Note: the PDK is modified. The flow below ran on IHP SG13G2 with a modified .lib file, in which the cells' delays, pin capacitances and power were randomly rescaled. The results are therefore not those of the original IHP SG13G2. The other PDK files (.lef, .gds, wire RC) are unchanged.

--- src/rtl/mem_loader_pkg.sv ---
// mem_loader_pkg
//   Shared definitions for the boot-time program loader: FSM state encoding,
//   bytes-per-word constant and the default memory geometry.
package mem_loader_pkg;

   typedef enum logic [2:0] {
      ST_IDLE    = 3'd0,
      ST_COLLECT = 3'd1,
      ST_WRITE   = 3'd2,
      ST_DONE    = 3'd3,
      ST_ERR     = 3'd4
   } state_e;

   localparam int          WORD_BYTES    = 4;
   localparam logic [31:0] DEF_MEM_SIZE  = 32'd128;
   localparam logic [31:0] DEF_BASE_ADDR = 32'd64;

endpackage

--- src/rtl/mem_loader_byte_packer.sv ---
// byte_packer
//   Packs a stream of bytes into a big-endian 32-bit word. The first byte of
//   a word lands in [31:24], the fourth in [7:0].
// Ports:
//   clk, rst   clock and synchronous active-high reset
//   clear      discard any partial word and restart at byte 0
//   in_valid   a byte is accepted this cycle
//   in_data    the byte being accepted
//   byte_idx   index (0..3) of the next byte slot to be filled
//   word       packing register
//   word_full  set once byte 3 has been accepted, cleared by clear/rst
module byte_packer (
   input  logic        clk,
   input  logic        rst,
   input  logic        clear,
   input  logic        in_valid,
   input  logic [7:0]  in_data,
   output logic [1:0]  byte_idx,
   output logic [31:0] word,
   output logic        word_full
);

   logic [1:0]  byte_idx_q, byte_idx_d;
   logic [31:0] word_q, word_d;
   logic        word_full_q, word_full_d;

   always_comb begin
      byte_idx_d  = byte_idx_q;
      word_d      = word_q;
      word_full_d = word_full_q;
      if (clear) begin
         byte_idx_d  = 2'd0;
         word_d      = 32'd0;
         word_full_d = 1'b0;
      end else if (in_valid) begin
         // Byte k goes to bits [31-8k -: 8].
         for (int k = 0; k < 4; k++) begin
            if (byte_idx_q == 2'(k)) begin
               word_d[31-8*k -: 8] = in_data;
            end
         end
         byte_idx_d  = byte_idx_q + 2'd1;
         word_full_d = (byte_idx_q == 2'd3);
      end
   end

   always_ff @(posedge clk) begin
      if (rst) begin
         byte_idx_q  <= 2'd0;
         word_q      <= 32'd0;
         word_full_q <= 1'b0;
      end else begin
         byte_idx_q  <= byte_idx_d;
         word_q      <= word_d;
         word_full_q <= word_full_d;
      end
   end

   assign byte_idx  = byte_idx_q;
   assign word      = word_q;
   assign word_full = word_full_q;

endmodule

--- src/rtl/mem_loader.sv ---
// mem_loader
//   Boot-time program loader. Accepts bytes over a valid/ready handshake,
//   packs four at a time into big-endian words and writes them to
//   consecutive addresses from BASE_ADDR. The core is held in reset until
//   the whole image has been written.
// Ports:
//   clk, rst                clock, synchronous active-high reset
//   start, len_words        begin a load of len_words 32-bit words
//   byte_valid, byte_data   incoming byte stream
//   byte_ready              loader accepts a byte this cycle
//   mem_wr_en/mask/addr/wdata  write port to memory port 0
//   busy, done, err         load status
//   core_rst                reset to the core, released only in DONE
module mem_loader
   import mem_loader_pkg::*;
#(
   parameter logic [31:0] BASE_ADDR = DEF_BASE_ADDR,
   parameter logic [31:0] MEM_SIZE  = DEF_MEM_SIZE,
   parameter int          LEN_W     = 8
) (
   input  logic             clk,
   input  logic             rst,
   input  logic             start,
   input  logic [LEN_W-1:0] len_words,
   input  logic             byte_valid,
   input  logic [7:0]       byte_data,
   output logic             byte_ready,
   output logic             mem_wr_en,
   output logic [3:0]       mem_wr_mask,
   output logic [31:0]      mem_addr,
   output logic [31:0]      mem_wdata,
   output logic             busy,
   output logic             done,
   output logic             err,
   output logic             core_rst
);

   localparam logic [LEN_W-1:0] CNT_ONE = LEN_W'(1);

   state_e           state_q, state_d;
   logic [31:0]      addr_q, addr_d;
   logic [LEN_W-1:0] word_cnt_q, word_cnt_d;
   logic [LEN_W-1:0] len_q, len_d;

   logic             accept;
   logic             pk_clear;
   logic [1:0]       pk_idx;
   logic [31:0]      pk_word;
   logic             pk_full;
   logic [31:0]      end_addr;
   logic [LEN_W-1:0] cnt_inc;

   assign accept   = byte_valid && (state_q == ST_COLLECT);
   // The packer only holds data while collecting or writing a word; leaving
   // WRITE clears it so the next word starts at byte 0.
   assign pk_clear = (state_q != ST_COLLECT);
   assign end_addr = BASE_ADDR + 32'(len_words) * 32'(WORD_BYTES);
   assign cnt_inc  = word_cnt_q + CNT_ONE;

   byte_packer u_packer (
      .clk       (clk),
      .rst       (rst),
      .clear     (pk_clear),
      .in_valid  (accept),
      .in_data   (byte_data),
      .byte_idx  (pk_idx),
      .word      (pk_word),
      .word_full (pk_full)
   );

   always_comb begin
      state_d    = state_q;
      addr_d     = addr_q;
      word_cnt_d = word_cnt_q;
      len_d      = len_q;
      case (state_q)
         ST_IDLE, ST_DONE, ST_ERR: begin
            if (start) begin
               if (end_addr > MEM_SIZE) begin
                  state_d = ST_ERR;
               end else if (len_words == '0) begin
                  state_d = ST_DONE;
               end else begin
                  len_d      = len_words;
                  addr_d     = BASE_ADDR;
                  word_cnt_d = '0;
                  state_d    = ST_COLLECT;
               end
            end
         end
         ST_COLLECT: begin
            if (accept && (pk_idx == 2'd3)) begin
               state_d = ST_WRITE;
            end
         end
         ST_WRITE: begin
            addr_d     = addr_q + 32'(WORD_BYTES);
            word_cnt_d = cnt_inc;
            state_d    = (cnt_inc == len_q) ? ST_DONE : ST_COLLECT;
         end
         default: state_d = ST_IDLE;
      endcase
   end

   always_ff @(posedge clk) begin
      if (rst) begin
         state_q    <= ST_IDLE;
         addr_q     <= 32'd0;
         word_cnt_q <= '0;
         len_q      <= '0;
      end else begin
         state_q    <= state_d;
         addr_q     <= addr_d;
         word_cnt_q <= word_cnt_d;
         len_q      <= len_d;
      end
   end

   // Output decode from registered state only; rst additionally blocks a
   // write that would coincide with reset.
   assign byte_ready  = (state_q == ST_COLLECT);
   assign mem_wr_en   = (state_q == ST_WRITE) && pk_full && !rst;
   assign mem_wr_mask = mem_wr_en ? 4'hF : 4'h0;
   assign mem_addr    = (state_q == ST_WRITE) ? addr_q : 32'd0;
   assign mem_wdata   = (state_q == ST_WRITE) ? pk_word : 32'd0;
   assign busy        = (state_q == ST_COLLECT) || (state_q == ST_WRITE);
   assign done        = (state_q == ST_DONE);
   assign err         = (state_q == ST_ERR);
   assign core_rst    = (state_q != ST_DONE);

endmodule

--- config.mk ---
export PLATFORM = ihp-sg13g2
export DESIGN_NAME = mem_loader
export DESIGN_NICKNAME = d
export VERILOG_FILES = /design/src/rtl/mem_loader_pkg.sv /design/src/rtl/mem_loader_byte_packer.sv /design/src/rtl/mem_loader.sv
export SDC_FILE = /design/constraint.sdc
export NUM_CORES = 1
export LEC_CHECK = 0
export BUFFER_PORTS_ARGS = -buffer_cell sg13g2_buf_2
export CAP_MARGIN = 30
export CORE_AREA = 20 20 199 202
export CTS_BUF_LIST = sg13g2_buf_8 sg13g2_buf_16
export DETAILED_ROUTE_END_ITERATION = 8
export DIE_AREA = 0 0 219 222
export GPL_ROUTABILITY_DRIVEN = 0
export LIB_FILES = /design/modified/sg13g2_stdcell_typ_1p20V_25C.lib
export PLACE_DENSITY = 0.55
export SLEW_MARGIN = 10
export SYNTH_ARGS = -nofsm -noshare
export SYNTH_HDL_FRONTEND = slang
export SYNTH_SLANG_ARGS = --single-unit
export TNS_END_PERCENT = 10
--- constraint.sdc ---
create_clock -name clk -period 3.28 [get_ports clk]
set_input_delay 0.492 -clock clk [delete_from_list [all_inputs] [get_ports clk]]
set_output_delay 0.492 -clock clk [all_outputs]
set_load 0.03 [all_outputs]
--- ihp-sg13g2_excerpts/config.mk ---
# From ihp-sg13g2/config.mk (excerpt)
# The design's config.mk overrides what is set with ?=.
export DONT_USE_CELLS += \
sg13g2_lgcp_1 \
sg13g2_sighold \
sg13g2_slgcp_1 \
sg13g2_dfrbp_2
export MIN_ROUTING_LAYER    ?= Metal2
export MAX_ROUTING_LAYER    ?= Metal5
--- ihp-sg13g2_excerpts/tech.lef ---
# From ihp-sg13g2/lef/sg13g2_tech.lef (excerpt)
LAYER Metal1
  TYPE ROUTING ;
  DIRECTION HORIZONTAL ;
  PITCH 0.42 ;
  WIDTH 0.16 ;
END Metal1
LAYER Metal2
  TYPE ROUTING ;
  DIRECTION VERTICAL ;
  PITCH 0.48 ;
  WIDTH 0.20 ;
END Metal2
LAYER Metal3
  TYPE ROUTING ;
  DIRECTION HORIZONTAL ;
  PITCH 0.42 ;
  WIDTH 0.20 ;
END Metal3
LAYER Metal4
  TYPE ROUTING ;
  DIRECTION VERTICAL ;
  PITCH 0.48 ;
  WIDTH 0.20 ;
END Metal4
LAYER Metal5
  TYPE ROUTING ;
  DIRECTION HORIZONTAL ;
  PITCH 0.42 ;
  WIDTH 0.20 ;
END Metal5
# From ihp-sg13g2/lef/sg13g2_stdcell.lef (excerpt)
SITE CoreSite
  CLASS CORE ;
  SIZE 0.48 BY 3.78 ;
END CoreSite
--- ihp-sg13g2_excerpts/setRC.tcl ---
# From ihp-sg13g2/setRC.tcl (excerpt)
# kohm/um and pF/um, for estimates until the routed wires are extracted.
set_layer_rc -layer Metal2 -resistance 2.53519E-03 -capacitance 1.69121E-04
set_layer_rc -layer Metal3 -resistance 1.54329E-03 -capacitance 1.82832E-04
set_layer_rc -layer Metal4 -resistance 6.31424E-04 -capacitance 1.66454E-04
set_layer_rc -layer Metal5 -resistance 6.84051E-04 -capacitance 8.57431E-05
set_wire_rc -signal -resistance 2.07259E-03 -capacitance 1.73072E-04
set_wire_rc -clock -resistance 2.48603E-03 -capacitance 1.44812E-04
--- ihp-sg13g2_excerpts/modified/cells.lib ---
/* modified .lib: these are not the original PDK's values */
/* Excerpt of the modified library that the flow read. Cells: for some kinds of gate, the type with
   the most total area after synthesis of the first run. Some cells of the worst setup path after
   layout of the first run are included. Delay tables are given for some arcs of that path, cut to
   the rows and columns near its slews and loads. Further tables are examples, with their first few
   index points only. Everything else is left out. */
/* /design/modified/sg13g2_stdcell_typ_1p20V_25C.lib (modified) */
library (sg13g2_stdcell_typ_1p20V_25C) {
  delay_model : table_lookup;
  capacitive_load_unit (1,pf);
  leakage_power_unit : "1pW";
  time_unit : "1ns";
  voltage_unit : "1V";
  nom_voltage : 1.2;
  power_lut_template (POWER_7x7ds1) {
    variable_1 : input_transition_time;
    variable_2 : total_output_net_capacitance;
  }
  lu_table_template (TIMING_DELAY_7x7ds1) {
    variable_1 : input_net_transition;
    variable_2 : total_output_net_capacitance;
  }
  power_lut_template (passive_POWER_7x1ds1) {
    variable_1 : input_transition_time;
  }
  cell (sg13g2_a21oi_1) {
    area : 9.072;
    cell_leakage_power : 106.464;
    pin (Y) {
      direction : "output";
      function : "!((A1*A2)+B1)";
      timing () {
        related_pin : "A1";
        timing_sense : negative_unate;
        timing_type : combinational;
        cell_rise (TIMING_DELAY_7x7ds1) {
          index_1 ("0.0186, 0.0966");
          index_2 ("0.001, 0.0234");
          values ( \
            "0.0544158, 0.207295", \
            "0.0842714, 0.244948" \
          );
        }
      }
      internal_power () {
        related_pin : "B1";
        rise_power (POWER_7x7ds1) {
          index_1 ("0.0186, 0.0966, 0.174");
          index_2 ("0.001, 0.0234");
          values ( \
            "0.00127877, 0.00153391", \
            "0.00124488, 0.00139201", \
            "0.00133269, 0.00134835" \
          );
        }
      }
    }
    pin (A1) {
      direction : "input";
      capacitance : 0.00217002;
      rise_capacitance : 0.00214986;
      fall_capacitance : 0.00219018;
    }
    pin (A2) {
      direction : "input";
      capacitance : 0.00219563;
      rise_capacitance : 0.00222899;
      fall_capacitance : 0.00216228;
    }
    pin (B1) {
      direction : "input";
      capacitance : 0.00207237;
      rise_capacitance : 0.00212314;
      fall_capacitance : 0.00202161;
    }
  }
  cell (sg13g2_and2_1) {
    area : 9.072;
    cell_leakage_power : 159.628;
    pin (X) {
      direction : "output";
      function : "(A*B)";
      timing () {
        related_pin : "B";
        timing_sense : positive_unate;
        timing_type : combinational;
        cell_rise (TIMING_DELAY_7x7ds1) {
          index_1 ("0.0966, 0.174");
          index_2 ("0.001, 0.0234");
          values ( \
            "0.152673, 0.257121", \
            "0.18429, 0.290535" \
          );
        }
      }
    }
    pin (A) {
      direction : "input";
      capacitance : 0.00231373;
      rise_capacitance : 0.00231538;
      fall_capacitance : 0.00231207;
    }
    pin (B) {
      direction : "input";
      capacitance : 0.00230787;
      rise_capacitance : 0.00235644;
      fall_capacitance : 0.00225929;
    }
  }
  cell (sg13g2_buf_1) {
    area : 7.2576;
    cell_leakage_power : 100.388;
    pin (X) {
      direction : "output";
      function : "A";
      timing () {
        related_pin : "A";
        timing_sense : positive_unate;
        timing_type : combinational;
        cell_rise (TIMING_DELAY_7x7ds1) {
          index_1 ("0.0966, 0.174, 0.3294, 0.6408");
          index_2 ("0.0234, 0.039, 0.0648");
          values ( \
            "0.207427, 0.268096, 0.367919", \
            "0.237383, 0.297937, 0.397928", \
            "0.281759, 0.342199, 0.441738", \
            "0.346121, 0.406043, 0.505455" \
          );
        }
      }
    }
    pin (A) {
      direction : "input";
      capacitance : 0.00190125;
      rise_capacitance : 0.00192589;
      fall_capacitance : 0.0018766;
    }
  }
  cell (sg13g2_buf_2) {
    area : 9.072;
    pin (X) {
      direction : "output";
      function : "A";
      timing () {
        related_pin : "A";
        timing_sense : positive_unate;
        timing_type : combinational;
        cell_rise (TIMING_DELAY_7x7ds1) {
          index_1 ("0.0186, 0.0966");
          index_2 ("0.001, 0.0468");
          values ( \
            "0.0779349, 0.175421", \
            "0.129977, 0.228965" \
          );
        }
      }
    }
    pin (A) {
      direction : "input";
      capacitance : 0.00220018;
      rise_capacitance : 0.00223692;
      fall_capacitance : 0.00216344;
    }
  }
  cell (sg13g2_dfrbpq_1) {
    area : 48.9888;
    cell_leakage_power : 908.718;
    pin (Q) {
      direction : "output";
      function : "IQ";
      timing () {
        related_pin : "CLK";
        timing_sense : non_unate;
        timing_type : rising_edge;
        cell_rise (TIMING_DELAY_7x7ds1) {
          index_1 ("0.0186, 0.0966, 0.174");
          index_2 ("0.001, 0.0234");
          values ( \
            "0.19539, 0.276945", \
            "0.242354, 0.324627", \
            "0.27444, 0.356563" \
          );
        }
      }
    }
    pin (CLK) {
      direction : "input";
      capacitance : 0.00193878;
      rise_capacitance : 0.00207854;
      fall_capacitance : 0.00177571;
      internal_power () {
        rise_power (passive_POWER_7x1ds1) {
          index_1 ("0.0186, 0.0966, 0.174");
          values ( \
            "0.00718042, 0.00692933, 0.00694648" \
          );
        }
      }
    }
    pin (D) {
      direction : "input";
      capacitance : 0.000993734;
      rise_capacitance : 0.000986671;
      fall_capacitance : 0.0010008;
    }
    pin (RESET_B) {
      direction : "input";
      capacitance : 0.00356066;
      rise_capacitance : 0.00356761;
      fall_capacitance : 0.00355487;
    }
    ff (IQ,IQN) {
      clear : "RESET_B'";
      clocked_on : "CLK";
      next_state : "D";
    }
  }
  cell (sg13g2_inv_1) {
    area : 5.4432;
    cell_leakage_power : 68.0435;
    pin (Y) {
      direction : "output";
      function : "!(A)";
      timing () {
        related_pin : "A";
        timing_sense : negative_unate;
        timing_type : combinational;
        cell_rise (TIMING_DELAY_7x7ds1) {
          index_1 ("0.0186, 0.0966");
          index_2 ("0.001, 0.0234, 0.039");
          values ( \
            "0.0248833, 0.102725, 0.155046", \
            "0.0481984, 0.154129, 0.208534" \
          );
        }
      }
    }
    pin (A) {
      direction : "input";
      capacitance : 0.0029248;
      rise_capacitance : 0.00297758;
      fall_capacitance : 0.00287202;
    }
  }
  cell (sg13g2_mux2_1) {
    area : 18.144;
    cell_leakage_power : 411.386;
    pin (X) {
      direction : "output";
      function : "(!S*A0)+(S*A1)";
      timing () {
        related_pin : "A0";
        timing_sense : positive_unate;
        timing_type : combinational;
        cell_rise (TIMING_DELAY_7x7ds1) {
          index_1 ("0.0186, 0.0966");
          index_2 ("0.001, 0.0234");
          values ( \
            "0.0816506, 0.154637", \
            "0.118354, 0.191684" \
          );
        }
      }
    }
    pin (A0) {
      direction : "input";
      capacitance : 0.00216883;
      rise_capacitance : 0.00220195;
      fall_capacitance : 0.0021357;
    }
    pin (A1) {
      direction : "input";
      capacitance : 0.00225;
      rise_capacitance : 0.00228298;
      fall_capacitance : 0.00221701;
    }
    pin (S) {
      direction : "input";
      capacitance : 0.00393924;
      rise_capacitance : 0.00397534;
      fall_capacitance : 0.00390314;
    }
  }
  cell (sg13g2_nand2_1) {
    area : 7.2576;
    cell_leakage_power : 122.681;
    pin (Y) {
      direction : "output";
      function : "!(A*B)";
      timing () {
        related_pin : "A";
        timing_sense : negative_unate;
        timing_type : combinational;
        cell_rise (TIMING_DELAY_7x7ds1) {
          index_1 ("0.0186, 0.0966");
          index_2 ("0.001, 0.0234, 0.039");
          values ( \
            "0.0281703, 0.107707, 0.161319", \
            "0.0541949, 0.160596, 0.216121" \
          );
        }
      }
      internal_power () {
        related_pin : "B";
        rise_power (POWER_7x7ds1) {
          index_1 ("0.0186, 0.0966");
          index_2 ("0.001, 0.0234");
          values ( \
            "0.00189897, 0.0020426", \
            "0.00175046, 0.00191008" \
          );
        }
      }
    }
    pin (A) {
      direction : "input";
      capacitance : 0.00277049;
      rise_capacitance : 0.00281053;
      fall_capacitance : 0.00273045;
    }
    pin (B) {
      direction : "input";
      capacitance : 0.002859;
      rise_capacitance : 0.00297219;
      fall_capacitance : 0.00274579;
    }
  }
  cell (sg13g2_nor2b_1) {
    area : 9.072;
    pin (Y) {
      direction : "output";
      function : "!(A+!B_N)";
      timing () {
        related_pin : "B_N";
        timing_sense : positive_unate;
        timing_type : combinational;
        cell_rise (TIMING_DELAY_7x7ds1) {
          index_1 ("0.0966, 0.174");
          index_2 ("0.001, 0.0234, 0.039, 0.0648, 0.108");
          values ( \
            "0.138112, 0.31045, 0.428443, 0.623002, 0.948596", \
            "0.166356, 0.338931, 0.456881, 0.651581, 0.977381" \
          );
        }
      }
    }
    pin (A) {
      direction : "input";
      capacitance : 0.00228031;
      rise_capacitance : 0.00233796;
      fall_capacitance : 0.00222267;
    }
    pin (B_N) {
      direction : "input";
      capacitance : 0.00176743;
      rise_capacitance : 0.00179098;
      fall_capacitance : 0.00174388;
    }
  }
  cell (sg13g2_nor3_1) {
    area : 9.072;
    cell_leakage_power : 77.969;
    pin (Y) {
      direction : "output";
      function : "!(A+B+C)";
    }
    pin (A) {
      direction : "input";
      capacitance : 0.00234856;
      rise_capacitance : 0.0023167;
      fall_capacitance : 0.00238042;
    }
    pin (B) {
      direction : "input";
      capacitance : 0.00235736;
      rise_capacitance : 0.00234987;
      fall_capacitance : 0.00236487;
    }
    pin (C) {
      direction : "input";
      capacitance : 0.00226103;
      rise_capacitance : 0.00232142;
      fall_capacitance : 0.00220065;
    }
  }
  cell (sg13g2_o21ai_1) {
    area : 9.072;
    cell_leakage_power : 122.841;
    pin (Y) {
      direction : "output";
      function : "!((A1+A2)*B1)";
      timing () {
        related_pin : "A1";
        timing_sense : negative_unate;
        timing_type : combinational;
        cell_rise (TIMING_DELAY_7x7ds1) {
          index_1 ("0.0186, 0.0966");
          index_2 ("0.001, 0.0234, 0.039");
          values ( \
            "0.108283, 0.362276, 0.536194", \
            "0.154464, 0.414772, 0.589149" \
          );
        }
      }
    }
    pin (A1) {
      direction : "input";
      capacitance : 0.00313554;
      rise_capacitance : 0.00322169;
      fall_capacitance : 0.0030494;
    }
    pin (A2) {
      direction : "input";
      capacitance : 0.00310676;
      rise_capacitance : 0.00328061;
      fall_capacitance : 0.0029329;
    }
    pin (B1) {
      direction : "input";
      capacitance : 0.00298496;
      rise_capacitance : 0.00306865;
      fall_capacitance : 0.00290127;
    }
  }
  cell (sg13g2_or2_1) {
    area : 9.072;
    cell_leakage_power : 118.342;
    pin (X) {
      direction : "output";
      function : "(A+B)";
      timing () {
        related_pin : "A";
        timing_sense : positive_unate;
        timing_type : combinational;
        cell_rise (TIMING_DELAY_7x7ds1) {
          index_1 ("0.0186, 0.0966");
          index_2 ("0.001, 0.0234, 0.039");
          values ( \
            "0.071022, 0.15415, 0.208875", \
            "0.117848, 0.201635, 0.256428" \
          );
        }
      }
    }
    pin (A) {
      direction : "input";
      capacitance : 0.00187625;
      rise_capacitance : 0.00186907;
      fall_capacitance : 0.00188342;
    }
    pin (B) {
      direction : "input";
      capacitance : 0.00174581;
      rise_capacitance : 0.00178521;
      fall_capacitance : 0.00170641;
    }
  }
  cell (sg13g2_tiehi) {
    area : 7.2576;
    cell_leakage_power : 74.9053;
    pin (L_HI) {
      direction : "output";
      function : "1";
    }
  }
  cell (sg13g2_xor2_1) {
    area : 14.5152;
    cell_leakage_power : 186.665;
    pin (X) {
      direction : "output";
      function : "(A^B)";
      timing () {
        related_pin : "A";
        timing_sense : non_unate;
        timing_type : combinational;
        cell_rise (TIMING_DELAY_7x7ds1) {
          index_1 ("0.0186, 0.0966, 0.174");
          index_2 ("0.001, 0.0234");
          values ( \
            "0.0557899, 0.181134", \
            "0.0829726, 0.212579", \
            "0.0996075, 0.239048" \
          );
        }
      }
    }
    pin (A) {
      direction : "input";
      capacitance : 0.00545801;
      rise_capacitance : 0.00552297;
      fall_capacitance : 0.00539304;
    }
    pin (B) {
      direction : "input";
      capacitance : 0.00487883;
      rise_capacitance : 0.00495593;
      fall_capacitance : 0.00480173;
    }
  }
}
Results with the modified .lib:
# The excerpt's cells in the synthesized netlist of the first run
# synth_cells_by_type
cell	n	area_um2
dfrbpq_1	84	4115.1
a21oi_1	78	707.6
nand2_1	97	704.0
and2_1	70	635.0
mux2_1	27	489.9
buf_1	40	290.3
nor3_1	32	290.3
buf_2	17	154.2
o21ai_1	12	108.9
nor2b_1	9	81.6
inv_1	14	76.2
xor2_1	5	72.6
or2_1	4	36.3
tiehi	1	7.3
other types (19)	141	1710.9
total	631	9480.1

# Cell delays on the worst setup path of the routed design of the first run
# With extracted wires. A load is pins plus wire; the timer also models wire resistance, so a delay can differ from the table's value at that load.
# layout_launch
kind	reg-to-output
launch_clk_at_ns	0.4005
# layout_arcs
cell	pins	edges	wire_delay_in_ns	in_slew_ns	fanout	output_load_pF	cell_delay_ns
dfrbpq_1	CLK->Q	rise->rise	0.0000	0.0405	5	0.0215	0.2830
nor2b_1	B_N->Y	rise->rise	0.0004	0.1178	3	0.0091	0.2079
nor2b_1	B_N->Y	rise->rise	0.0001	0.1295	8	0.0394	0.4426
buf_1	A->X	rise->rise	0.0002	0.4373	7	0.0279	0.3212
buf_1	A->X	rise->rise	0.0010	0.1702	7	0.0281	0.2537
and2_1	B->X	rise->rise	0.0006	0.1682	1	0.0038	0.1954
buf_2	A->X	rise->rise	0.0000	0.0501	1	0.0342	0.1696
# layout_capture
arrival_time_ns	2.2769
required_time_ns	2.7880
slack_ns	0.5111

Results with the modified .lib:
==> flow_metrics.tcl, run 1 <==
set metrics [dict create \
    status "complete, but fails checks" \
    violations "fanout limit" \
    ioPinCount 94 \
    worst_slew_margin_rel_pct 60.0 \
    fill_cells 2131 \
    postCtsSetupBuffers 0 \
    path_depth 6 \
    clk_latency_ps 400 \
    drive_gt1_share_pct 14.3 \
    whs_ps 319 \
    slew_viol_final 0 \
    antenna_found_initial 0 \
    fin_crit_sh_pct 84.4 \
    drt_iter0_markers 178 \
    cts.sinks 84 \
    hpwl_um 15300 \
    rr_startpoint "state_q[1]" \
    critPathMaxStageDelay_ps 440 \
    max_freq_mhz 361 \
    clock_skew_ps 2.76 \
    dr.pass1.iters 4 \
    cts_resized 0 \
    numPortBuffers 91 \
    hold_buffers 0 \
    cp.arrival_ps 2280 \
    worst_ep_required_time_ps 2790 \
    routedWlPerCell_um 23.8 \
    wl_um 19500 \
    cts_buffer_depth 2 \
    synth_seq_cells 84 \
    netlist_area_um2 9480 \
    path_cells "nor2b_1 > nor2b_1 > buf_1 > buf_1 > and2_1 > buf_2" \
    fp.dieW_um 219 \
    min_period_ps 2770 \
    crit_path_start "state_q[1]" \
    drv_fanout 1 \
    rsz0062_at_grt "false" \
    coreArea_um2 31700 \
    synth.distinct_cells 33 \
    criticalPathCategory "register to output pin" \
    grt_max_degree 17 \
    path_max_fanout 8 \
    timing.final.hold_violations 0 \
    postRouteAntennaNets 0 \
    via_per_inst 5.54 \
    mostFrequentLayoutCell "nand2_1" \
    groute.usage.overall_pct 5.49 \
    grt_pass1_vias 4721 \
    worst_path_dominant_cell_family "simple AND/OR/NAND/NOR gates" \
    cp_num_buf_inv 3 \
    cts_root_buffer "buf_8" \
    holdCritPathClass "input pin to register" \
    grt_pass1_wl_um 30400 \
    num_vias 4524 \
    die_area_um2 48600 \
    max-cap-violations 0 \
    rrSetupSlack_ps 960 \
    synth_area_leader_cell "dfrbpq_1" \
    n_antenna_cell 0 \
    ys_seq_area_share_pct 43.4 \
    fin_tns_setup_ps 0 \
    final_cell_mix "97 x nand2_1, 93 x buf_2, 84 x dfrbpq_1, 84 x tiehi, 78 x a21oi_1" \
    area_delta_synth_final_pct 20.0 \
    ff2ff_path_depth 8 \
    synth_warnings 1 \
    worstSetupStartpointType "register" \
    critPathSlowestCell "nor2b_1" \
    cts-htree-levels 4 \
    clkTransAtPathRegs_ps 40 \
    synthCells 631 \
    yosys-top-cells-area "dfrbpq_1 43%, a21oi_1 7.5%, nand2_1 7.4%" \
    synth.avg_cell_area_um2 15.0 \
    nNetsFinal 827 \
    timing.rr.end "word_cnt_q[5]" \
    peakVddDrop_mv 2.70 \
    grt_overflow 0 \
    final-setup-viol-count 0 \
    die_h_um 222 \
    drc 0 \
    rows 47 \
    synth.top_cell.area_share_pct 43.4 \
    cts_buffers 17 \
    crit_end "mem_addr[21]" \
    cts_tree "built" \
    start_util_pct 29.9 \
    end_kind "output pin" \
    power_density_nw_per_um2 163 \
    worst_pin_slew_ps 1000 \
    p_leak_nw 1680 \
    taps 0 \
]
==> Yosys cell counts <==
cell type	number
tielo	1
a21oi_2	1
nor4_2	5
o21ai_1	12
or4_1	1
and3_1	25
and4_1	5
nor3_2	1
a22oi_1	3
tiehi	1
dfrbpq_1	84
nor4_1	2
xor2_1	5
mux2_1	27
nor2_1	19
buf_4	9
or2_1	4
and2_1	70
buf_8	8
buf_2	17
nor3_1	32
nand2_1	97
xnor2_1	4
nand3_1	26
a221oi_1	7
a21oi_1	78
a21o_1	1
nand3b_1	1
nand4_1	15
inv_1	14
buf_1	40
nor2b_1	9
nand2b_1	7
==> stage by stage <==
step           instance area, um2  setup WS [ps]  utilization (%)  cells  total power (W)
2_1_floorplan               10100           1130                -    715         0.000979
3_3_place_gp                10600            843             33.3    788          0.00101
3_5_place_dp                10600            792             33.3    788          0.00101
4_1_cts                     11400            380             35.9    817          0.00188
5_1_grt                     11400            166             35.9    817          0.00194
6_report                    11400            511             35.9    817          0.00185
==> worst min-delay path by stage <==
stage	startpoint	to	cells after the start
after floorplan	u_packer.word[0]	u_packer.word[0]	2
after global placement	u_packer.word[4]	u_packer.word[4]	2
after detailed placement	u_packer.word[24]	u_packer.word[24]	2
after CTS	len_words[0]	len_q[0]	3
after global routing	len_words[0]	len_q[0]	3
final	len_words[0]	len_q[0]	3
==> registers in the layout, summed over array words and instances, names as in the netlist <==
signal              flops
word_cnt_q              8
state_q                 3
u_packer.word_full      1
len_q                   8
u_packer.byte_idx       2
u_packer.word          32
addr_q                 30
==> power breakdown <==
part	switching (W)	internal [W]	total, W
Combinational	0.0000674	0.0000233	0.0000908
Sequential	0.00000437	0.000903	0.000908
Clock	0.000292	0.000561	0.000855
Total	0.000364	0.00149	0.00185
==> worst register-to-register path, stage delays in order, from the launching register on <==
cell and delay (ps):
dfrbpq_1 280, nor2b_1 210, nor2b_1 440, buf_1 350, buf_1 290, buf_1 260
nand3_1 130, nor2b_1 120, a21oi_1 70
==> metal layers <==
layer	up-vias	wire length, um	global-route usage (%)
Metal5	-	2	0
Metal1	2473	-	-
Metal4	2	189	0
Metal3	33	8690	8.91
Metal2	2016	10600	13.6
==> cell families after synthesis <==
family                    count (synthesis)  synth area share, %
AOI/OAI and AO/OA                       102                 10.3
xor gates and xnor gates                  9                 1.38
buffers and inverters                    88                 8.86
DFF                                      84                 43.4
muxes                                    27                 5.17
other                                     2                0.153
and+or+nand+nor                         319                 30.7
==> layout make-up <==
cell class | instances | area (um2) | area share, %
clock inverter | 12 | 65.3 | 0.574
inverter | 14 | 76.2 | 0.670
multi-input combinational | 457 | 4510 | 39.6
timing repair buffer | 147 | 1240 | 10.9
clock buffer | 17 | 749 | 6.59
sequential | 84 | 4120 | 36.2
tie | 86 | 624 | 5.49
Power figures use the tool's default switching activity.
==> run 2, diff against run 1 <==
--- a/config.mk
+++ b/config.mk
@@ -13,7 +13,7 @@
 export DIE_AREA = 0 0 219 222
 export GPL_ROUTABILITY_DRIVEN = 0
 export LIB_FILES = /design/modified/sg13g2_stdcell_typ_1p20V_25C.lib
-export PLACE_DENSITY = 0.55
+export PLACE_DENSITY = 0.57
 export SLEW_MARGIN = 10
 export SYNTH_ARGS = -nofsm -noshare
 export SYNTH_HDL_FRONTEND = slang
==> constraint.sdc (replaced) <==
create_clock -name clk -period 2.3 [get_ports clk]
set_input_delay 0.345 -clock clk [delete_from_list [all_inputs] [get_ports clk]]
set_output_delay 0.345 -clock clk [all_outputs]
set_load 0.03 [all_outputs]
Results with the modified .lib:
==> run 2 against run 1 <==
Effect of this change:
- the run still ends with fanout limit unresolved
- setup slack lost 330 ps
- sequential power grew 42%
- wire length grew 0.27%
- flip-flop and latch count is the same
- cell count grew 0.98%
- count of clock-buffer cells in the layout is the same
- largest power group unchanged
==> flow_metrics.tcl, run 2 (synthesis results as in run 1) <==
set metrics [dict create \
    ioPinCount 94 \
    wl_metal3_um 8420 \
    status "complete, but fails checks" \
    grt_overflow 0 \
    slew_viol_final 0 \
    worst_ep_required_time_ps 1960 \
    final_area_um2 11500 \
    drt_iter0_markers 120 \
    nNetsFinal 835 \
    taps 0 \
    final_cell_mix "102 x buf_2, 97 x nand2_1, 84 x dfrbpq_1, 84 x tiehi, 78 x a21oi_1" \
    die_h_um 222 \
    drc 0 \
    groute.usage.overall_pct 5.53 \
    cts_root_buffer "buf_8" \
    cts_tree "built" \
    fill_cells 2105 \
    n_antenna_cell 0 \
    cts_buffers 17 \
    rsz0062_at_grt "true" \
    worst_pin_slew_ps 596 \
    hold_depth 3 \
    clock_skew_ps 5.86 \
    postRouteAntennaNets 0 \
    max_freq_mhz 471 \
    drive_gt1_share_pct 15.9 \
    hpwl_um 15300 \
    grt_pass1_wl_um 30900 \
    clk_latency_ps 400 \
    drv_fanout 1 \
    timing.final.hold_violations 0 \
    final-setup-viol-count 0 \
    regArea_um2 4120 \
    grt_pass1_vias 4663 \
    cts.sinks 84 \
    worst_slew_margin_rel_pct 76.2 \
    max-cap-violations 0 \
    fp.dieW_um 219 \
    placed_cell_area_um2 10600 \
    worstHoldStart "len_words[1]" \
    antenna_found_initial 0 \
    mostFrequentLayoutCell "buf_2" \
    path_max_fanout 8 \
    start_util_pct 29.9 \
    wl_um 19500 \
    wl_metal2_um 10700 \
    min_to "len_q[1]" \
    rows 47 \
    timing.rr.end "addr_q[15]" \
    clkTransAtPathRegs_ps 40 \
    routed-wl-metal4_um 361 \
    rrSetupSlack_ps 280 \
    cts-htree-levels 4 \
    multiInputGateArea_um2 4520 \
    criticalPathCategory "register to output pin" \
    grt_max_degree 17 \
    numPortBuffers 91 \
    fin_crit_sh_pct 92.3 \
    final_util_pct 36.2 \
    holdCritPathClass "input pin to register" \
    largest_reg_flops 32 \
    violations "fanout limit" \
    via_per_inst 5.52 \
    fin_tns_setup_ps 0 \
    routedWlPerCell_um 23.7 \
    die_area_um2 48600 \
    rr_startpoint "state_q[1]" \
    worstSetupStartpointType "register" \
    area_delta_synth_final_pct 21.1 \
    cp.arrival_ps 1780 \
    coreArea_um2 31700 \
    end_kind "output pin" \
    p_leak_nw 1680 \
    cts_buffer_depth 2 \
    num_vias 4557 \
    ff2ff_path_depth 8 \
    peakVddDrop_mv 5.66 \
    min_period_ps 2120 \
    dr.pass1.iters 4 \
    power_density_nw_per_um2 230 \
]
run 2: cell count changes in the layout (fill, tap and decap cells not counted):
cell / before / now
buf_1: 54 / 50
buf_2: 93 / 102
buf_4: 0 / 3
nor2b_1: 9 / 7
nor2b_2: 0 / 2
run 2: worst max path at each step:
stage	startpoint	to	slack, ps	depth (start not counted)
2_1_floorplan	state_q[1]	mem_wr_mask[0]	300	7
3_3_place_gp	len_words[0]	addr_q[14]	140	8
3_5_place_dp	len_words[0]	addr_q[15]	110	8
4_1_cts	state_q[2]	mem_wdata[17]	3	6
5_1_grt	state_q[1]	mem_wdata[25]	-5	6
6_report	state_q[2]	mem_addr[17]	180	6
run 2: critical path, cell delays in order (launching register included):
cell	delay (ps)
dfrbpq_1	280
nor2b_2	120
nor2b_2	210
buf_4	230
buf_2	200
and2_1	170
buf_2	170
run 2: routing by layer:
| layer | vias to the layer above | track usage (%) | share of wire, % |
|---|---|---|---|
| Metal1 | 2490 | - | - |
| Metal2 | 2000 | 14.4 | 55 |
| Metal3 | 63 | 8.46 | 43 |
| Metal4 | 4 | 0 | 1.8 |
| Metal5 | - | 0 | 0.097 |
run 2: what timing repair did:
| item | CTS | global route |
|---|---|---|
| hold buffers | 0 | 0 |
| setup buffers | 0 | 0 |
| resized for setup | 9 | 5 |
| setup endpoints to repair | 61 | 61 |
run 2: power breakdown:
group / total, W / internal (W) / switching, W
clock: 0.00122 / 0.000800 / 0.000415
sequential: 0.00129 / 0.00129 / 0.00000658
combinational: 0.000132 / 0.0000361 / 0.0000963
run 2: per-stage QoR:
step	cells	power [W]	hold WS (ps)	setup WS [ps]
finish	825	0.00264	176	178
floorplan	715	0.00140	337	296
global placement	796	0.00144	353	138
CTS	825	0.00268	152	3.22
detailed placement	796	0.00144	358	109
global route	825	0.00275	149	-4.69
run 2: final cells by class:
type                            count  share of cell area, %
Tie cell                           86                   5.44
Sequential cell                    84                   35.8
Multi-Input combinational cell    457                   39.4
Clock buffer                       17                   6.53
Timing Repair Buffer              155                   11.6
Inverter                           14                  0.664
Clock inverter                     12                  0.569
==> run 3, diff against run 2 <==
--- a/config.mk
+++ b/config.mk
@@ -7,13 +7,15 @@
 export LEC_CHECK = 0
 export BUFFER_PORTS_ARGS = -buffer_cell sg13g2_buf_2
 export CAP_MARGIN = 30
+export CELL_PAD_IN_SITES_DETAIL_PLACEMENT = 0
+export CELL_PAD_IN_SITES_GLOBAL_PLACEMENT = 1
 export CORE_AREA = 20 20 199 202
 export CTS_BUF_LIST = sg13g2_buf_8 sg13g2_buf_16
 export DETAILED_ROUTE_END_ITERATION = 8
 export DIE_AREA = 0 0 219 222
 export GPL_ROUTABILITY_DRIVEN = 0
 export LIB_FILES = /design/modified/sg13g2_stdcell_typ_1p20V_25C.lib
-export PLACE_DENSITY = 0.57
+export PLACE_DENSITY = 0.68
 export SLEW_MARGIN = 10
 export SYNTH_ARGS = -nofsm -noshare
 export SYNTH_HDL_FRONTEND = slang
Results with the modified .lib:
==> run 3 against run 2 <==
Effect of this change:
- clock power about the same
- flip-flop and latch count did not move
- critical path type unchanged
- via count is 0.70% lower
- first-iteration DRC count rose by 23%
- non-clock buffer count increased by 4
- the run still ends with fanout limit unresolved
- highest routed layer is now Metal4
- setup slack worse by 51 ps
- wire length is 0.58% higher
- sequential power about the same
- hold slack about the same
- maximum frequency fell by 2.3%
- sequential share of layout area down 0.063 points
==> flow_metrics.tcl, run 3 (synthesis results as in run 1) <==
set metrics [dict create \
    wl_um 19600 \
    worst_pin_slew_ps 537 \
    numPortBuffers 91 \
    netSwitchingFraction_pct 19.5 \
    grt_pass1_vias 4741 \
    violations "fanout limit" \
    grt_max_degree 17 \
    pwr-share-seq_pct 49.0 \
    cts-htree-levels 4 \
    holdCritPathClass "input pin to register" \
    rows 47 \
    routedWlPerCell_um 23.7 \
    dp_worst_setup_slack_ps 50.0 \
    multiInputGateArea_um2 4520 \
    cts_buffer_depth 2 \
    pwr-share-clk_pct 46.0 \
    worst_slew_margin_rel_pct 78.6 \
    peakVddDrop_mv 4.83 \
    max-cap-violations 0 \
    coreArea_um2 31700 \
    drive_gt1_share_pct 15.9 \
    final-setup-viol-count 0 \
    min_to "len_q[0]" \
    dr.pass1.iters 5 \
    clock_skew_ps 23.8 \
    timing.rr.end "addr_q[27]" \
    drt_iter0_markers 148 \
    placed_cell_area_um2 10600 \
    cts_root_buffer "buf_8" \
    p_leak_nw 1680 \
    worstSetupStartpointType "register" \
    fin_crit_sh_pct 94.5 \
    hpwl_um 15600 \
    path_max_fanout 8 \
    timing.final.hold_violations 0 \
    die_h_um 222 \
    worst_ep_required_time_ps 1960 \
    antenna_found_initial 0 \
    setup_slack_ps 127 \
    start_util_pct 29.9 \
    slew_viol_final 0 \
    n_antenna_cell 0 \
    cp.arrival_ps 1830 \
    grt_overflow 0 \
    clk_latency_ps 420 \
    cts_tree "built" \
    cts.sinks 84 \
    power_density_nw_per_um2 230 \
    p_comb_share_pct 5.0 \
    taps 0 \
    nNetsFinal 839 \
    area_delta_synth_final_pct 21.4 \
    hold_depth 3 \
    postRouteAntennaNets 0 \
    placed_cells 799 \
    ff2ff_path_depth 6 \
    final_cell_mix "103 x buf_2, 97 x nand2_1, 84 x tiehi, 83 x dfrbpq_1, 78 x a21oi_1" \
    fp.dieW_um 219 \
    final_area_um2 11500 \
    min_period_ps 2170 \
    drv_fanout 1 \
    end_kind "output pin" \
    fill_cells 2090 \
    drc 0 \
    p_sw_w 0.000517 \
    intPower_w 0.00213 \
    via_per_inst 5.46 \
    worstHoldStart "len_words[0]" \
    fin_cells 829 \
    rsz0062_at_grt "true" \
    die_area_um2 48600 \
    clkTransAtPathRegs_ps 40 \
    criticalPathCategory "register to output pin" \
    max_freq_mhz 460 \
    regArea_um2 4120 \
    grt_pass1_wl_um 31000 \
    groute.usage.overall_pct 5.59 \
    status "complete, but fails checks" \
    rr_startpoint "addr_q[3]" \
    cts_buffers 17 \
    rrSetupSlack_ps 320 \
    hold_buffers 0 \
    largest_reg_flops 32 \
    ioPinCount 94 \
    num_vias 4525 \
    mostFrequentLayoutCell "buf_2" \
]
==> run 3: how the worst max path moves through the flow <==
| stage | start | to | depth (start not counted) | slack [ps] |
|---|---|---|---|---|
| floorplan | state_q[1] | mem_wr_mask[0] | 7 | 300 |
| global placement | len_words[0] | addr_q[14] | 8 | 70 |
| detailed placement | len_words[0] | addr_q[31] | 8 | 50 |
| CTS | state_q[1] | mem_wdata[7] | 6 | 10 |
| global route | state_q[2] | mem_wdata[7] | 6 | -30 |
| finish | state_q[1] | mem_wdata[7] | 6 | 130 |
==> run 3: per-stage QoR <==
stage	setup TNS, ps	hold WS [ps]	util, %	total power (W)
finish	0	176	36.3	0.00264
global placement	0	353	33.6	0.00144
detailed placement	0	356	33.6	0.00144
global route	-92.1	100	36.3	0.00277
CTS	0	157	36.2	0.00268
floorplan	0	337	-	0.00140
==> run 3: layout make-up <==
cell class                 count  share of cell area [%]
clock buffer                  17                    6.51
clock inverter                12                   0.568
inverter                      14                   0.662
multi-input combinational    457                    39.3
sequential                    84                    35.8
tie                           86                    5.43
timing repair buffer         159                    11.8
==> run 3: critical path, cell delays in order (launching register included) <==
cell and delay [ps]:
dfrbpq_2 280, nor2b_2 180, nor2b_2 190, buf_4 210
buf_1 170, and2_1 210, buf_4 190
==> run 3: power by group through the flow <==
| stage | logic [W] | registers, W | clock network (W) |
|---|---|---|---|
| after floorplan | 0.0000893 | 0.00131 | 0 |
| after global placement | 0.000132 | 0.00131 | 0 |
| after detailed placement | 0.000132 | 0.00131 | 0 |
| after CTS | 0.000133 | 0.00129 | 0.00125 |
| after global routing | 0.000155 | 0.00129 | 0.00132 |
| final | 0.000133 | 0.00129 | 0.00122 |
==> run 3: repair_timing <==
action | in CTS | in global routing
setup endpoints to repair | 59 | 54
setup buffers | 0 | 1
resized for setup | 8 | 6
==> run 3: metal layers <==
layer	track usage [%]	routed length [um]	up-vias
Metal1	-	-	2494
Metal5	0	0	-
Metal2	14.0	10700	1991
Metal4	0	249	0
Metal3	8.98	8730	40
